`src/rtl/store_pkg.sv`:
```
// store_pkg: shared definitions for the store queue.
//   - funct3 encodings for SB/SH/SW
//   - byte-strobe constants used by the lane aligner
//   - sq_entry_t: one buffered, already-formatted memory write
//   - word_to_byte_addr: expands a stored word address to a byte address
package store_pkg;

  localparam logic [2:0] F3_SB = 3'd0;
  localparam logic [2:0] F3_SH = 3'd1;
  localparam logic [2:0] F3_SW = 3'd2;

  localparam logic [3:0] STRB_BYTE0   = 4'b0001;
  localparam logic [3:0] STRB_LO_HALF = 4'b0011;
  localparam logic [3:0] STRB_HI_HALF = 4'b1100;
  localparam logic [3:0] STRB_WORD    = 4'b1111;

  // Only the word address is kept; the byte offset is fully encoded in the strobe.
  typedef struct packed {
    logic [29:0] word_addr;
    logic [31:0] data;
    logic [3:0]  strobe;
  } sq_entry_t;

  function automatic logic [31:0] word_to_byte_addr(input logic [29:0] word_addr);
    return {word_addr, 2'b00};
  endfunction

endpackage

```
`src/rtl/store_lane_align.sv`:
```
// store_lane_align: combinational store formatter.
//   funct3_i   in  3   SB/SH/SW selector
//   addr_lo_i  in  2   byte offset within the word (store_address[1:0])
//   value_i    in  32  raw rs2 value
//   strobe_o   out 4   byte enables, bit i = byte lane i
//   data_o     out 32  value replicated so the selected lanes carry it
//   error_o    out 1   misaligned half/word or illegal funct3
module store_lane_align
  import store_pkg::*;
(
  input  logic [2:0]  funct3_i,
  input  logic [1:0]  addr_lo_i,
  input  logic [31:0] value_i,
  output logic [3:0]  strobe_o,
  output logic [31:0] data_o,
  output logic        error_o
);

  always_comb begin
    strobe_o = 4'b0000;
    data_o   = 32'h0;
    error_o  = 1'b0;
    case (funct3_i)
      F3_SB: begin
        strobe_o = STRB_BYTE0 << addr_lo_i;
        data_o   = {4{value_i[7:0]}};
      end
      F3_SH: begin
        if (addr_lo_i[0]) begin
          error_o = 1'b1;
        end else begin
          strobe_o = addr_lo_i[1] ? STRB_HI_HALF : STRB_LO_HALF;
          data_o   = {2{value_i[15:0]}};
        end
      end
      F3_SW: begin
        if (addr_lo_i != 2'b00) begin
          error_o = 1'b1;
        end else begin
          strobe_o = STRB_WORD;
          data_o   = value_i;
        end
      end
      default: error_o = 1'b1;
    endcase
  end

endmodule

```
`src/rtl/store_queue.sv`:
```
// store_queue: FIFO of formatted stores draining to data memory.
//   clock, reset_n                 clock / async active-low reset
//   store_valid, store_ready       store request handshake (ready = not full)
//   funct3, store_address,
//   store_value                    store request payload
//   mem_write_request, mem_write_ack
//                                  head-entry write handshake (pop on req && ack)
//   mem_write_address/data/strobe  head entry, all zero while empty
//   load_check_address, load_hazard
//                                  load word overlaps any pending entry
//   store_error                    one-cycle pulse after a dropped bad store
//   queue_empty                    no pending entries
module store_queue
  import store_pkg::*;
#(
  parameter int DEPTH      = 4,
  parameter int DEPTH_LOG2 = 2
) (
  input  logic        clock,
  input  logic        reset_n,
  input  logic        store_valid,
  output logic        store_ready,
  input  logic [2:0]  funct3,
  input  logic [31:0] store_address,
  input  logic [31:0] store_value,
  output logic        mem_write_request,
  input  logic        mem_write_ack,
  output logic [31:0] mem_write_address,
  output logic [31:0] mem_write_data,
  output logic [3:0]  mem_write_strobe,
  input  logic [31:0] load_check_address,
  output logic        load_hazard,
  output logic        store_error,
  output logic        queue_empty
);

  localparam logic [DEPTH_LOG2:0] FULL_COUNT = (DEPTH_LOG2 + 1)'(DEPTH);
  localparam logic [DEPTH_LOG2:0] ONE_COUNT  = (DEPTH_LOG2 + 1)'(1);

  sq_entry_t               entry_q [DEPTH];
  logic [DEPTH-1:0]        valid_q;
  logic [DEPTH_LOG2-1:0]   head_q, head_d;
  logic [DEPTH_LOG2-1:0]   tail_q, tail_d;
  logic [DEPTH_LOG2:0]     count_q, count_d;
  logic                    error_q;

  logic [3:0]  fmt_strobe;
  logic [31:0] fmt_data;
  logic        fmt_error;
  logic        accept, push, pop;
  sq_entry_t   new_entry, head_entry;

  store_lane_align u_align (
    .funct3_i  (funct3),
    .addr_lo_i (store_address[1:0]),
    .value_i   (store_value),
    .strobe_o  (fmt_strobe),
    .data_o    (fmt_data),
    .error_o   (fmt_error)
  );

  assign store_ready = (count_q != FULL_COUNT);
  assign queue_empty = (count_q == '0);

  // A bad store still completes the handshake; it just never reaches the array.
  assign accept = store_valid && store_ready;
  assign push   = accept && !fmt_error;
  assign pop    = mem_write_request && mem_write_ack;

  assign new_entry = '{word_addr: store_address[31:2], data: fmt_data, strobe: fmt_strobe};

  always_comb begin
    head_d  = head_q;
    tail_d  = tail_q;
    count_d = count_q;
    if (push) tail_d = tail_q + 1'b1;
    if (pop)  head_d = head_q + 1'b1;
    case ({push, pop})
      2'b10:   count_d = count_q + ONE_COUNT;
      2'b01:   count_d = count_q - ONE_COUNT;
      default: count_d = count_q;
    endcase
  end

  // Push and pop never target the same slot: pop needs a non-empty queue and
  // push needs a non-full one, so head == tail cannot coincide with both.
  always_ff @(posedge clock or negedge reset_n) begin
    if (!reset_n) begin
      head_q  <= '0;
      tail_q  <= '0;
      count_q <= '0;
      valid_q <= '0;
      error_q <= 1'b0;
      for (int i = 0; i < DEPTH; i++) entry_q[i] <= '0;
    end else begin
      head_q  <= head_d;
      tail_q  <= tail_d;
      count_q <= count_d;
      error_q <= accept && fmt_error;
      if (push) begin
        entry_q[tail_q] <= new_entry;
        valid_q[tail_q] <= 1'b1;
      end
      if (pop) valid_q[head_q] <= 1'b0;
    end
  end

  assign store_error = error_q;

  // Popped slots keep stale contents, so the outputs are gated on empty.
  assign head_entry        = entry_q[head_q];
  assign mem_write_request = !queue_empty;
  assign mem_write_address = queue_empty ? 32'h0 : word_to_byte_addr(head_entry.word_addr);
  assign mem_write_data    = queue_empty ? 32'h0 : head_entry.data;
  assign mem_write_strobe  = queue_empty ? 4'b0000 : head_entry.strobe;

  // Hazard compare at word granularity; this cycle's incoming store is not yet in valid_q.
  logic [DEPTH-1:0] hit;
  genvar gi;
  generate
    for (gi = 0; gi < DEPTH; gi++) begin : g_hazard
      assign hit[gi] = valid_q[gi] && (entry_q[gi].word_addr == load_check_address[31:2]);
    end
  endgenerate
  assign load_hazard = |hit;

  logic unused_load_offset;
  assign unused_load_offset = ^load_check_address[1:0];

endmodule

```
`config.mk`:
```
export PLATFORM = asap7
export DESIGN_NAME = store_queue
export DESIGN_NICKNAME = d
export VERILOG_FILES = /design/src/rtl/store_pkg.sv /design/src/rtl/store_lane_align.sv /design/src/rtl/store_queue.sv
export SDC_FILE = /design/constraint.sdc
export NUM_CORES = 1
export LEC_CHECK = 0
export CAP_MARGIN = 25
export CORE_MARGIN = 2
export CORE_UTILIZATION = 58
export CORNER = BC
export CTS_CLUSTER_SIZE = 30
export DETAILED_ROUTE_END_ITERATION = 16
export DONT_BUFFER_PORTS = 1
export HOLD_SLACK_MARGIN = 12.0
export PLACE_DENSITY = 0.79
export SETUP_SLACK_MARGIN = 10.0
export SLEW_MARGIN = 20
export SYNTH_ARGS = -nofsm -noshare
export SYNTH_HDL_FRONTEND = slang
export SYNTH_HIERARCHICAL = 1
export SYNTH_MINIMUM_KEEP_SIZE = 0
export SYNTH_SLANG_ARGS = --single-unit
```
`constraint.sdc`:
```
# times in ps, capacitances in fF
create_clock -name clock -period 244 [get_ports clock]
set_input_delay 36.6 -clock clock [delete_from_list [all_inputs] [get_ports clock]]
set_output_delay 36.6 -clock clock [all_outputs]
set_load 2 [all_outputs]
```
After elaboration in Yosys (flattened, before gate mapping)
Index checks and enable logic that the tools add are counted.
{ "totals": {"regBits": 276, "latch_bits": 0, "ramBits": 0, "rom_bits": 0, "out_inout_bits": 73, "n_memories": 0} }
{ "classes": {"add_sub_neg": 4, "multipliers": 0, "div_mod_pow": 0, "magnitude_cmp": 7, "n_eq_ne": 9, "n_shift": 1, "muxes": 26, "bitwise_logic": 5, "n_reduce_logical": 18} }
{ "op_table": {"columns": ["op", "count"], "rows": [
  ["bitwise mux 264 bit", 1],
  ["two-way mux 66 bit", 3],
  ["binary-select mux 66 bit (select 2 bit)", 1],
  ["demux 66 bit (select 2 bit)", 1],
  ["two-way mux 32 bit", 4],
  ["equality test 30 bit", 4],
  ["one-hot mux 32 bit (3 select lines)", 1],
  ["two-way mux 4 bit", 6],
  ["one-hot mux 4 bit (3 select lines)", 1],
  ["logical AND 1 bit", 11],
  ["greater-or-equal comparator 3 bit (second input constant)", 2],
  ["zero test 3 bit", 2],
  ["< comparator 2 x 3 -> 1 bit (second input constant)", 2],
  ["inverter 2 -> 3 bit", 2],
  ["one-hot mux 3 bit (2 select lines)", 1],
  ["adder 2 x 1 -> 2 bit (second input constant)", 2],
  ["bitwise AND 4 bit", 1],
  ["demux 1 bit (select 2 bit)", 2],
  ["greater-or-equal comparator 2 x 1 -> 1 bit (second input constant)", 2],
  ["two-way mux 1 bit", 4],
  ["inverter 4 bit", 1],
  ["bitwise OR 4 bit", 1],
  ["nonzero test 2 bit", 2],
  ["OR reduction 4 bit", 1],
  ["other kinds (11)", 12]
]} }

Longest topological paths before layout
Gate-level depths: netlist of run 1.
{ "depth": {"word_depth": 8, "ltp_mapped": 13} }

By module
Netlist of run 1, hierarchy kept.
{ "by_module_without_submodules": {"columns": ["module", "n_inst", "cells_per_inst", "area_each_um2", "seq_area_each_um2"], "rows": [
  ["store_queue", 1, 1608, 228.090, 104.626],
  ["store_lane_align", 1, 80, 9.696, 0.000]
]} }

Worst setup path after synthesis of run 1
OpenSTA, ideal clock, no wires.
{ "synth_timing": {"path_kind": "in2reg", "start": "input funct3[1]", "end": "register entry_q[164] in the netlist's numbering", "setup_ps": 14.7, "arrival_time_ps": 233.6, "required_time_ps": 229.3, "setup_slack_ps": -4.3, "path_stages": 12, "path_buffers": 4, "cell_sequence": "BUFx3 > AO21x1 > AOI21x1 > INVx1 > INVx1 > OA211x2 > BUFx6f > AND3x1 > BUFx3 > BUFx6f > AND2x2 > AO21x1"} }
{ "synth_via": {"elab_chain_cells": 4} }
{ "synth_lines": {"columns": ["item", "line", "rtl"], "rows": [
  ["start: declaration", "store_queue.sv:23", "input logic [2:0] funct3,"],
  ["equality test 3 x 2 -> 1 bit, or another cell as far along", "store_lane_align.sv:23", "case (funct3_i)"],
  ["one-hot mux 1 bit (3 select lines) *", "store_lane_align.sv:23", null],
  ["named net fmt_error", "store_queue.sv:49", "logic fmt_error;"],
  ["zero test 1 bit *", "store_queue.sv:67", "assign push = accept && !fmt_error;"],
  ["logical AND 1 bit *", "store_queue.sv:67", null],
  ["end signal: indexed assignment", "store_queue.sv:101", "entry_q[tail_q] <= new_entry;"],
  ["end: declaration", "store_queue.sv:40", "sq_entry_t entry_q [DEPTH];"]
]} }
Mark *: on every way through the listed nets, which the timed path passes. The rest lies on a longest branch.
A chain may end at the register's enable or synchronous reset.

Worst setup path after layout of run 1
{ "layout_timing": {"start": "register entry_q[239] in the netlist's numbering", "end": "output load_hazard"} }
{ "layout_via": {"elab_chain_cells": 3} }
{ "layout_lines": {"columns": ["item", "line", "rtl"], "rows": [
  ["equality test 30 bit", "store_queue.sv:122", "assign hit[gi] = valid_q[gi] && (entry_q[gi].word_addr == load_check_address[31:2]);"],
  ["logical AND 1 bit", "store_queue.sv:122", null],
  ["OR reduction 4 bit", "store_queue.sv:125", "assign load_hazard = |hit;"],
  ["end: declaration", "store_queue.sv:32", "output logic load_hazard,"]
]} }
No other way between the ends.

==> tab_implementation.tex, run 1 <==
\begin{tabular}{lr}
\hline
Metric & Value \\
\hline
\multicolumn{2}{l}{\textbf{Outcome}} \\
Result of the run & finished, violations left \\
Violations in the final reports & setup timing \\
\multicolumn{2}{l}{\textbf{CTS}} \\
Sink Count & approximately 280 \\
Number of CTS-inserted buffers & 34 \\
Clock transition at the register clock pins on the worst setup and hold paths after CTS & $\sim$11 ps \\
Clock Latency Late Sink & about 76 ps \\
Clock root buffer & BUFx4 \\
Longest Clk Path Bufs & 3 \\
Level count of the clock H-tree & 2 \\
CTS tree & built \\
\multicolumn{2}{l}{\textbf{Cells and area}} \\
Synthesis-to-layout area growth & 26.33\% \\
Sequential cell area & roughly 100 µm² \\
Count of inserted antenna diode cells & 0 \\
Net count of the finished layout & $\sim$2400 \\
Layout fillers & around 1800 \\
Area taken by multi-input logic gates & roughly 120 µm² \\
Share of post-route cells with drive strength above 1 & 0.4014 \\
\multicolumn{2}{l}{\textbf{STA}} \\
Achievable Freq & about 3.2 GHz \\
Hold Vio Cnt, Final & 0 \\
Max-Slew Margin vs Limit & 0.3325 \\
Post-layout worst setup margin & -68.71 ps \\
Final worst-path cycle share & 1.282 \\
Total count of max-transition violations in the final report & 0 \\
Final setup fails & 67 \\
Final Hold Slack & 15.86 ps \\
Worst Tran Pin Value & $\sim$210 ps \\
Post-layout min period & around 310 ps \\
RSZ-0062 raised after global routing & yes \\
Worst Skew & 6.393 ps \\
\multicolumn{2}{l}{\textbf{Job}} \\
Max Cap Viol & 0 \\
\multicolumn{2}{l}{\textbf{Critical path}} \\
Critical Path AT & 276 ps \\
Element type at the critical path start & register \\
Classification of the worst setup path & register to output port \\
Maximum fanout count along the critical path & 2 \\
Nature of the critical path endpoint & output port \\
Required time of the critical path & approximately 210 ps \\
R2R depth & 8 \\
\multicolumn{2}{l}{\textbf{Die}} \\
Top-level I/O count & between 150 and 200 \\
Die area & about 590 µm² \\
Height of the die & between 20 and 25 µm \\
Standard-cell row count & 74 \\
Starting density of the core & 0.5909 \\
Chip width & around 24 µm \\
CORE AREA & 402.4 µm² \\
\multicolumn{2}{l}{\textbf{Synthesis}} \\
Mean post-synth cell area & approximately 0.14 µm² \\
Post-Synthesis Cell Area & about 240 µm² \\
Post-synth cell types & 40 \\
Register bit count reported by yosys & roughly 280 \\
Sequential cell area fraction in the yosys report & 0.4400 \\
FFs w/ async S/R, synth & 1.000 \\
Yosys warning total & 33 \\
Cell count after synthesis & $\sim$1700 \\
Dominant register cell in the synthesized netlist & DFFASRHQNx1 \\
\multicolumn{2}{l}{\textbf{Drt}} \\
WL per Instance & approximately 2.9 µm \\
Top routing layer in use & M6 \\
Detail Route M3 WL & $\sim$3700 µm \\
Via count & slightly below 20000 \\
M4 layer wire length in the routed design & around 1200 µm \\
Antenna viol nets, final & 0 \\
Via density per instance & 7.832 \\
M2 wire length & 1954 µm \\
Violation count after the first detailed-route iteration & about 540 \\
DRC violation count after routing & 0 \\
Number of detailed-route iterations in the first pass & 5 \\
Routed wire length & $\sim$7200 µm \\
\multicolumn{2}{l}{\textbf{Place}} \\
Final estimated routing congestion in global placement & 0.6292 \\
Placement-stage worst setup slack & approximately 8.3 ps \\
Input/output buffers & 0 \\
Placed wire-length estimate & 4260 µm \\
\multicolumn{2}{l}{\textbf{Power and ir drop}} \\
Leakage dissipation & around 0.16 µW \\
Switching power & roughly 4200 µW \\
Sequential fraction of design power & 0.313 \\
Cell area power density & 38180 nW/µm² \\
Switching share of power & 0.3642 \\
Share of power burned in the clock network & 0.134 \\
IR drop worst, VDD & roughly 13000 µV \\
Internal power contribution & $\sim$7300 µW \\
Combinational group share of total power & 0.553 \\
\multicolumn{2}{l}{\textbf{GRT}} \\
Maximum number of pins on one net before global-route repair & 273 \\
Vias in the first global route & roughly 17000 \\
Global Route Usage Sum & 0.1414 \\
First-pass GRT wire length & 10430 µm \\
Total gr overflow & 0 \\
\multicolumn{2}{l}{\textbf{Hold path}} \\
Hold Path Stages & 5 \\
Hold WC Path Type & primary input to register \\
\hline
\end{tabular}
[sequential cells by signal, summed over array words and instances, names as in the netlist]
signal       flops
count_q          3
tail_q           2
store_error      1
head_q           2
valid_q          4
entry_q        264
[metrics by stage]
stage               instance area, µm²    util  total power, µW  cells  setup TNS [ps]
floorplan                        251.3       -             7763   1964               0
global placement                 254.6  0.6327             8500   2079               0
detailed placement               254.6  0.6327             8561   2079               0
CTS                              298.1  0.7407            11310   2484           -2097
global route                     300.4  0.7464            11760   2495           -2491
finish                           300.4  0.7464            11470   2495           -1935
[cell usage after synthesis (3+ instances only)]
| master | number | area [µm²] |
|---|---|---|
| AND2x2 | 87 | 7.611 |
| AND3x1 | 6 | 0.5249 |
| AND4x1 | 8 | 0.8165 |
| AO211x2 | 8 | 1.866 |
| AO21x1 | 272 | 23.79 |
| AO221x1 | 11 | 1.604 |
| AO221x2 | 4 | 0.6415 |
| AO22x1 | 17 | 2.231 |
| AO22x2 | 8 | 1.166 |
| BUFx2 | 78 | 5.686 |
| BUFx3 | 26 | 2.274 |
| BUFx4f | 7 | 0.8165 |
| BUFx6f | 9 | 1.312 |
| DFFASRHQNx1 | 276 | 104.6 |
| INVx1 | 164 | 7.173 |
| NAND2x1 | 137 | 11.98 |
| NOR2x1 | 200 | 17.50 |
| OA211x2 | 136 | 15.86 |
| OA21x2 | 72 | 7.348 |
| OAI22x1 | 15 | 2.187 |
| OR2x2 | 5 | 0.4374 |
| OR3x1 | 4 | 0.3499 |
| OR4x1 | 23 | 2.347 |
| OR5x1 | 9 | 1.050 |
| XNOR2x1 | 3 | 0.5249 |
| XNOR2x2 | 79 | 12.67 |
| XOR2x2 | 3 | 0.4811 |
[per-layer routing]
layer | global-route usage | vias to the layer above
M1 | - | 6669
M2 | 0.2894 | 10553
M3 | 0.3055 | 2057
M4 | 0.05435 | 253
M5 | 0.03955 | 9
M6 | 0 | 0
M7 | 0 | -
[worst max-delay path, stage by stage (launching register included)]
cell	delay, ps
DFFASRHQNx1	44
XNOR2x2	28
OR4x1	28
OR5x1	27
OR5x1	29
OA33x2	33
NAND2x2	13
[final cells by class]
cell class,count,area share
tie cells,278,0.04048
clock inverters,1,0.0002912
inverters,166,0.02456
flip-flops and latches,276,0.3483
repair buffers,448,0.1540
multi-input cells,1123,0.3890
well taps,148,0.01437
clock buffers,55,0.02902
[repair_timing]
action	CTS	global route
hold endpoints to repair	519	0
setup buffers	28	10
pin swaps	36	50
gates resized for setup	137	25
hold buffers	284	0
gates cloned	37	5
endpoints found under the setup margin	69	102
[layout by cell type, fill, tap and decap left out, types with 8 or more instances in the layout]
cell type,count
BUFx2,295
OR5x1,9
BUFx3,66
INVx1,162
OR4x1,23
NOR2x1,200
AO22x2,8
DFFASRHQNx1,276
AND4x1,8
BUFx8,37
TIEHIx1,276
BUFx12f,36
OAI22x1,15
AO22x1,17
NAND2x2,22
NAND2x1,117
XNOR2x2,79
AO211x2,8
OA211x2,136
OA21x2,72
AO221x1,11
BUFx6f,48
AO21x1,272
AND2x2,87
[path summary, 6_finish.rpt]
path                                  startpoint           end  slack, ps
worst min-delay path            store_address[6]  entry_q[106]         16
min in group asynchronous                reset_n  entry_q[172]         18
worst max-delay path                entry_q[239]   load_hazard        -69
worst min register to register        valid_q[1]    valid_q[1]         46
max in group asynchronous                reset_n  entry_q[204]         97
worst max register to register        count_q[1]  entry_q[155]         15
[cell families (layout without fill, tap and decap cells)]
kind of cell	count (synthesis)	in the layout	share of synthesized area
buffers and inverters	288	670	0.07530
other	2	278	0.0003679
AOI/OAI and AO/OA	550	550	0.2423
xor gates and xnor gates	85	85	0.05751
DFF	276	276	0.4400
and+or+nand+nor	487	488	0.1846
[power groups by stage]
stage                     clock, µW  sequential (µW)  combinational [µW]
after floorplan                   0             3510                4250
final                          1530             3590                6340
after CTS                      1530             3560                6220
after global routing           1590             3630                6540
after detailed placement          0             3590                4970
after global placement            0             3570                4930
Power figures use the tool's default switching activity.
==> run 2: changes to the inputs <==
- CTS_BUF_LIST: unset -> BUFx8_ASAP7_75t_R BUFx16f_ASAP7_75t_R
==> tab_implementation.tex, run 2 (synthesis gave the netlist of run 1 again) <==
\begin{tabular}{lr}
\hline
Metric & Value \\
\hline
\multicolumn{2}{l}{\textbf{STA}} \\
Post-layout worst setup margin & -59.82 ps (was -68.71 ps) \\
RSZ-0062 raised after global routing & yes (unchanged) \\
Total count of max-transition violations in the final report & 47 (was 0) \\
Worst Tran Pin Value & 382.5 ps (was 213.6 ps) \\
Post-layout min period & 303.8 ps (was 312.7 ps) \\
Final setup fails & 98 (was 67) \\
Hold Vio Cnt, Final & 0 (unchanged) \\
Achievable Freq & 3.291 GHz (was 3.198 GHz) \\
Max-Slew Margin vs Limit & -0.1954 (was 0.3325) \\
Final worst-path cycle share & 1.245 (was 1.282) \\
Worst Skew & 5.593 ps (was 6.393 ps) \\
\multicolumn{2}{l}{\textbf{Critical path}} \\
Capturing point of the worst reg2reg path & entry\_q[59] (was entry\_q[155]) \\
Maximum fanout count along the critical path & 2 (unchanged) \\
Nature of the critical path endpoint & output port (unchanged) \\
Classification of the worst setup path & register to output port (unchanged) \\
Largest stage delay on the critical path & 45 ps (was 44 ps) \\
Slowest CP cell & DFFASRHQNx1 (unchanged) \\
Element type at the critical path start & register (unchanged) \\
R2R Path Start & count\_q[1] (unchanged) \\
Cell seen most often among critical-path stages & OR4x1 (was OR5x1) \\
Required time of the critical path & 207 ps (about the same) \\
R2R depth & 8 (unchanged) \\
Setup slack of the most critical reg-to-reg path & 14 ps (was 15 ps) \\
Critical Path AT & 267 ps (was 276 ps) \\
Delay-heaviest family, CP & simple AND/OR/NAND/NOR gates (unchanged) \\
Number of buffers and inverters on the critical path & 0 (unchanged) \\
Critical path cell sequence & XNOR2x2 -> OR4x1 -> OR5x1 -> OR4x1 -> OA33x2 -> NAND2x2 (was XNOR2x2 -> OR4x1 -> OR5x1 -> OR5x1 -> OA33x2 -> NAND2x2) \\
\multicolumn{2}{l}{\textbf{Job}} \\
Max Cap Viol & 0 (unchanged) \\
\multicolumn{2}{l}{\textbf{Drt}} \\
Via density per instance & 7.924 (was 7.832) \\
WL per Instance & 2.893 µm (was 2.877 µm) \\
Violation count after the first detailed-route iteration & 502 (was 538) \\
M4 layer wire length in the routed design & 1136 µm (was 1204 µm) \\
Via count & 19058 (was 19541) \\
Antenna viol nets, final & 0 (unchanged) \\
Detail Route M3 WL & 3561 µm (was 3699 µm) \\
M2 wire length & 1931 µm (was 1954 µm) \\
Number of detailed-route iterations in the first pass & 6 (was 5) \\
Routed wire length & 6957 µm (was 7179 µm) \\
DRC violation count after routing & 0 (unchanged) \\
\multicolumn{2}{l}{\textbf{CTS}} \\
Longest Clk Path Bufs & 3 (unchanged) \\
Clock Latency Late Sink & 65 ps (was 76 ps) \\
Clock transition at the register clock pins on the worst setup and hold paths after CTS & 11 ps (about the same) \\
Number of CTS-inserted buffers & 34 (unchanged) \\
CTS tree & built (unchanged) \\
Sink Count & 276 (unchanged) \\
Level count of the clock H-tree & 2 (unchanged) \\
Clock root buffer & BUFx8 (was BUFx4) \\
\multicolumn{2}{l}{\textbf{Cells and area}} \\
Largest registers & entry\_q: 264 flops, valid\_q: 4 flops, count\_q: 3 flops (unchanged) \\
Largest register FFs & 264 (unchanged) \\
Share of post-route cells with drive strength above 1 & 0.3700 (was 0.4014) \\
Count of inserted antenna diode cells & 0 (unchanged) \\
Layout fillers & 1838 (was 1771) \\
Register ranked first by flip-flop count & entry\_q (unchanged) \\
Final Instance Count excl. Fillers & 2405 (was 2495) \\
Synthesis-to-layout area growth & 22.90\% (was 26.33\%) \\
Net count of the finished layout & 2340 (was 2430) \\
Commonest cells after routing, fill and taps aside & 276 x DFFASRHQNx1, 276 x TIEHIx1, 272 x AO21x1 (was 295 x BUFx2, 276 x DFFASRHQNx1, 276 x TIEHIx1) \\
\multicolumn{2}{l}{\textbf{Hold path}} \\
Worst min-delay path endpoint & entry\_q[186] (was entry\_q[106]) \\
Worst hold path startpoint & store\_address[20] (was store\_address[6]) \\
Hold WC Path Type & primary input to register (unchanged) \\
Hold Path Stages & 4 (was 5) \\
\multicolumn{2}{l}{\textbf{Die}} \\
CORE AREA & 402.4 µm² (unchanged) \\
Die area & 587.9 µm² (unchanged) \\
Standard-cell row count & 74 (unchanged) \\
Height of the die & 24.25 µm (unchanged) \\
Chip width & 24.25 µm (unchanged) \\
Starting density of the core & 0.5909 (unchanged) \\
Top-level I/O count & 176 (unchanged) \\
\multicolumn{2}{l}{\textbf{Place}} \\
Final estimated routing congestion in global placement & 0.6292 (unchanged) \\
Number of cells after detailed placement & 2079 (unchanged) \\
Placed wire-length estimate & 4260 µm (unchanged) \\
Input/output buffers & 0 (unchanged) \\
Placement-stage worst setup slack & 8.268 ps (unchanged) \\
\multicolumn{2}{l}{\textbf{GRT}} \\
Total gr overflow & 0 (unchanged) \\
Maximum number of pins on one net before global-route repair & 273 (unchanged) \\
First-pass GRT wire length & 10090 µm (was 10430 µm) \\
Vias in the first global route & 16810 (was 17449) \\
Global Route Usage Sum & 0.1370 (was 0.1414) \\
\multicolumn{2}{l}{\textbf{Outcome}} \\
Result of the run & finished, violations left (unchanged) \\
Violations in the final reports & slew limit, setup timing (was setup timing) \\
\multicolumn{2}{l}{\textbf{Power and ir drop}} \\
Leakage dissipation & 0.1585 µW (was 0.1646 µW) \\
Cell area power density & 38120 nW/µm² (was 38180 nW/µm²) \\
Power after layout & 11140 µW (was 11470 µW) \\
IR drop worst, VDD & 12160 µV (was 13360 µV) \\
\hline
\end{tabular}
==> run 2: worst max-delay path by stage <==
stage,to,start,cells past startpoint
final,load_hazard,entry_q[121],6
after CTS,load_hazard,entry_q[192],6
after detailed placement,load_hazard,entry_q[192],6
after global placement,load_hazard,entry_q[239],6
after global routing,load_hazard,entry_q[192],6
after floorplan,entry_q[54],funct3[1],13
==> run 2: worst reg2reg max path, delay by kind of cell, from the launching register on <==
kind	cells	stage delay (ps)
AO/OA/AOI/OAI	2	46
buffers and inverters	3	52
flip-flops	1	54
AND/OR/NAND/NOR	3	65
==> run 2: layout make-up <==
class | instances | area (µm²) | area share
inverter | 166 | 7.363 | 0.02520
tie | 278 | 12.16 | 0.04161
timing repair buffer | 358 | 38.91 | 0.1332
multi-input combinational | 1123 | 116.4 | 0.3983
sequential | 276 | 104.6 | 0.3580
clock inverter | 13 | 0.6269 | 0.002145
tap | 148 | 4.316 | 0.01477
clock buffer | 43 | 7.815 | 0.02674
==> run 2: report_power, final <==
group          switching [µW]  internal, µW
logic                    2630          3440
clock network             637           843
registers                 811          2770
total                    4080          7060
==> run 2: repair_timing <==
| action | in CTS | in global routing |
|---|---|---|
| cloned | 32 | 2 |
| endpoints found under the setup margin | 69 | 72 |
| pin swaps | 28 | 40 |
| resized for setup | 103 | 12 |
| hold buffers | 211 | 0 |
| setup buffers | 20 | 3 |
| hold endpoints to repair | 447 | 0 |
==> run 2: per-layer routing <==
metal,GRT usage,up-vias,share of wire
M5,0.03989,4,0.047
M3,0.2990,1951,0.51
M2,0.2807,10356,0.28
M6,0,0,0.00014
M4,0.04733,257,0.16
M1,-,6490,-
M7,0,-,0
==> run 2: stage by stage <==
step,setup TNS (ps),cell area [µm²],hold WS [ps],utilization
2_1_floorplan,0,251.3,19.70,-
3_3_place_gp,0,254.6,20.08,0.6327
3_5_place_dp,0,254.6,20.06,0.6327
4_1_cts,-1299,290.1,12.03,0.7208
5_1_grt,-1663,292.2,12.08,0.7261
6_report,-1170,292.2,14.49,0.7261
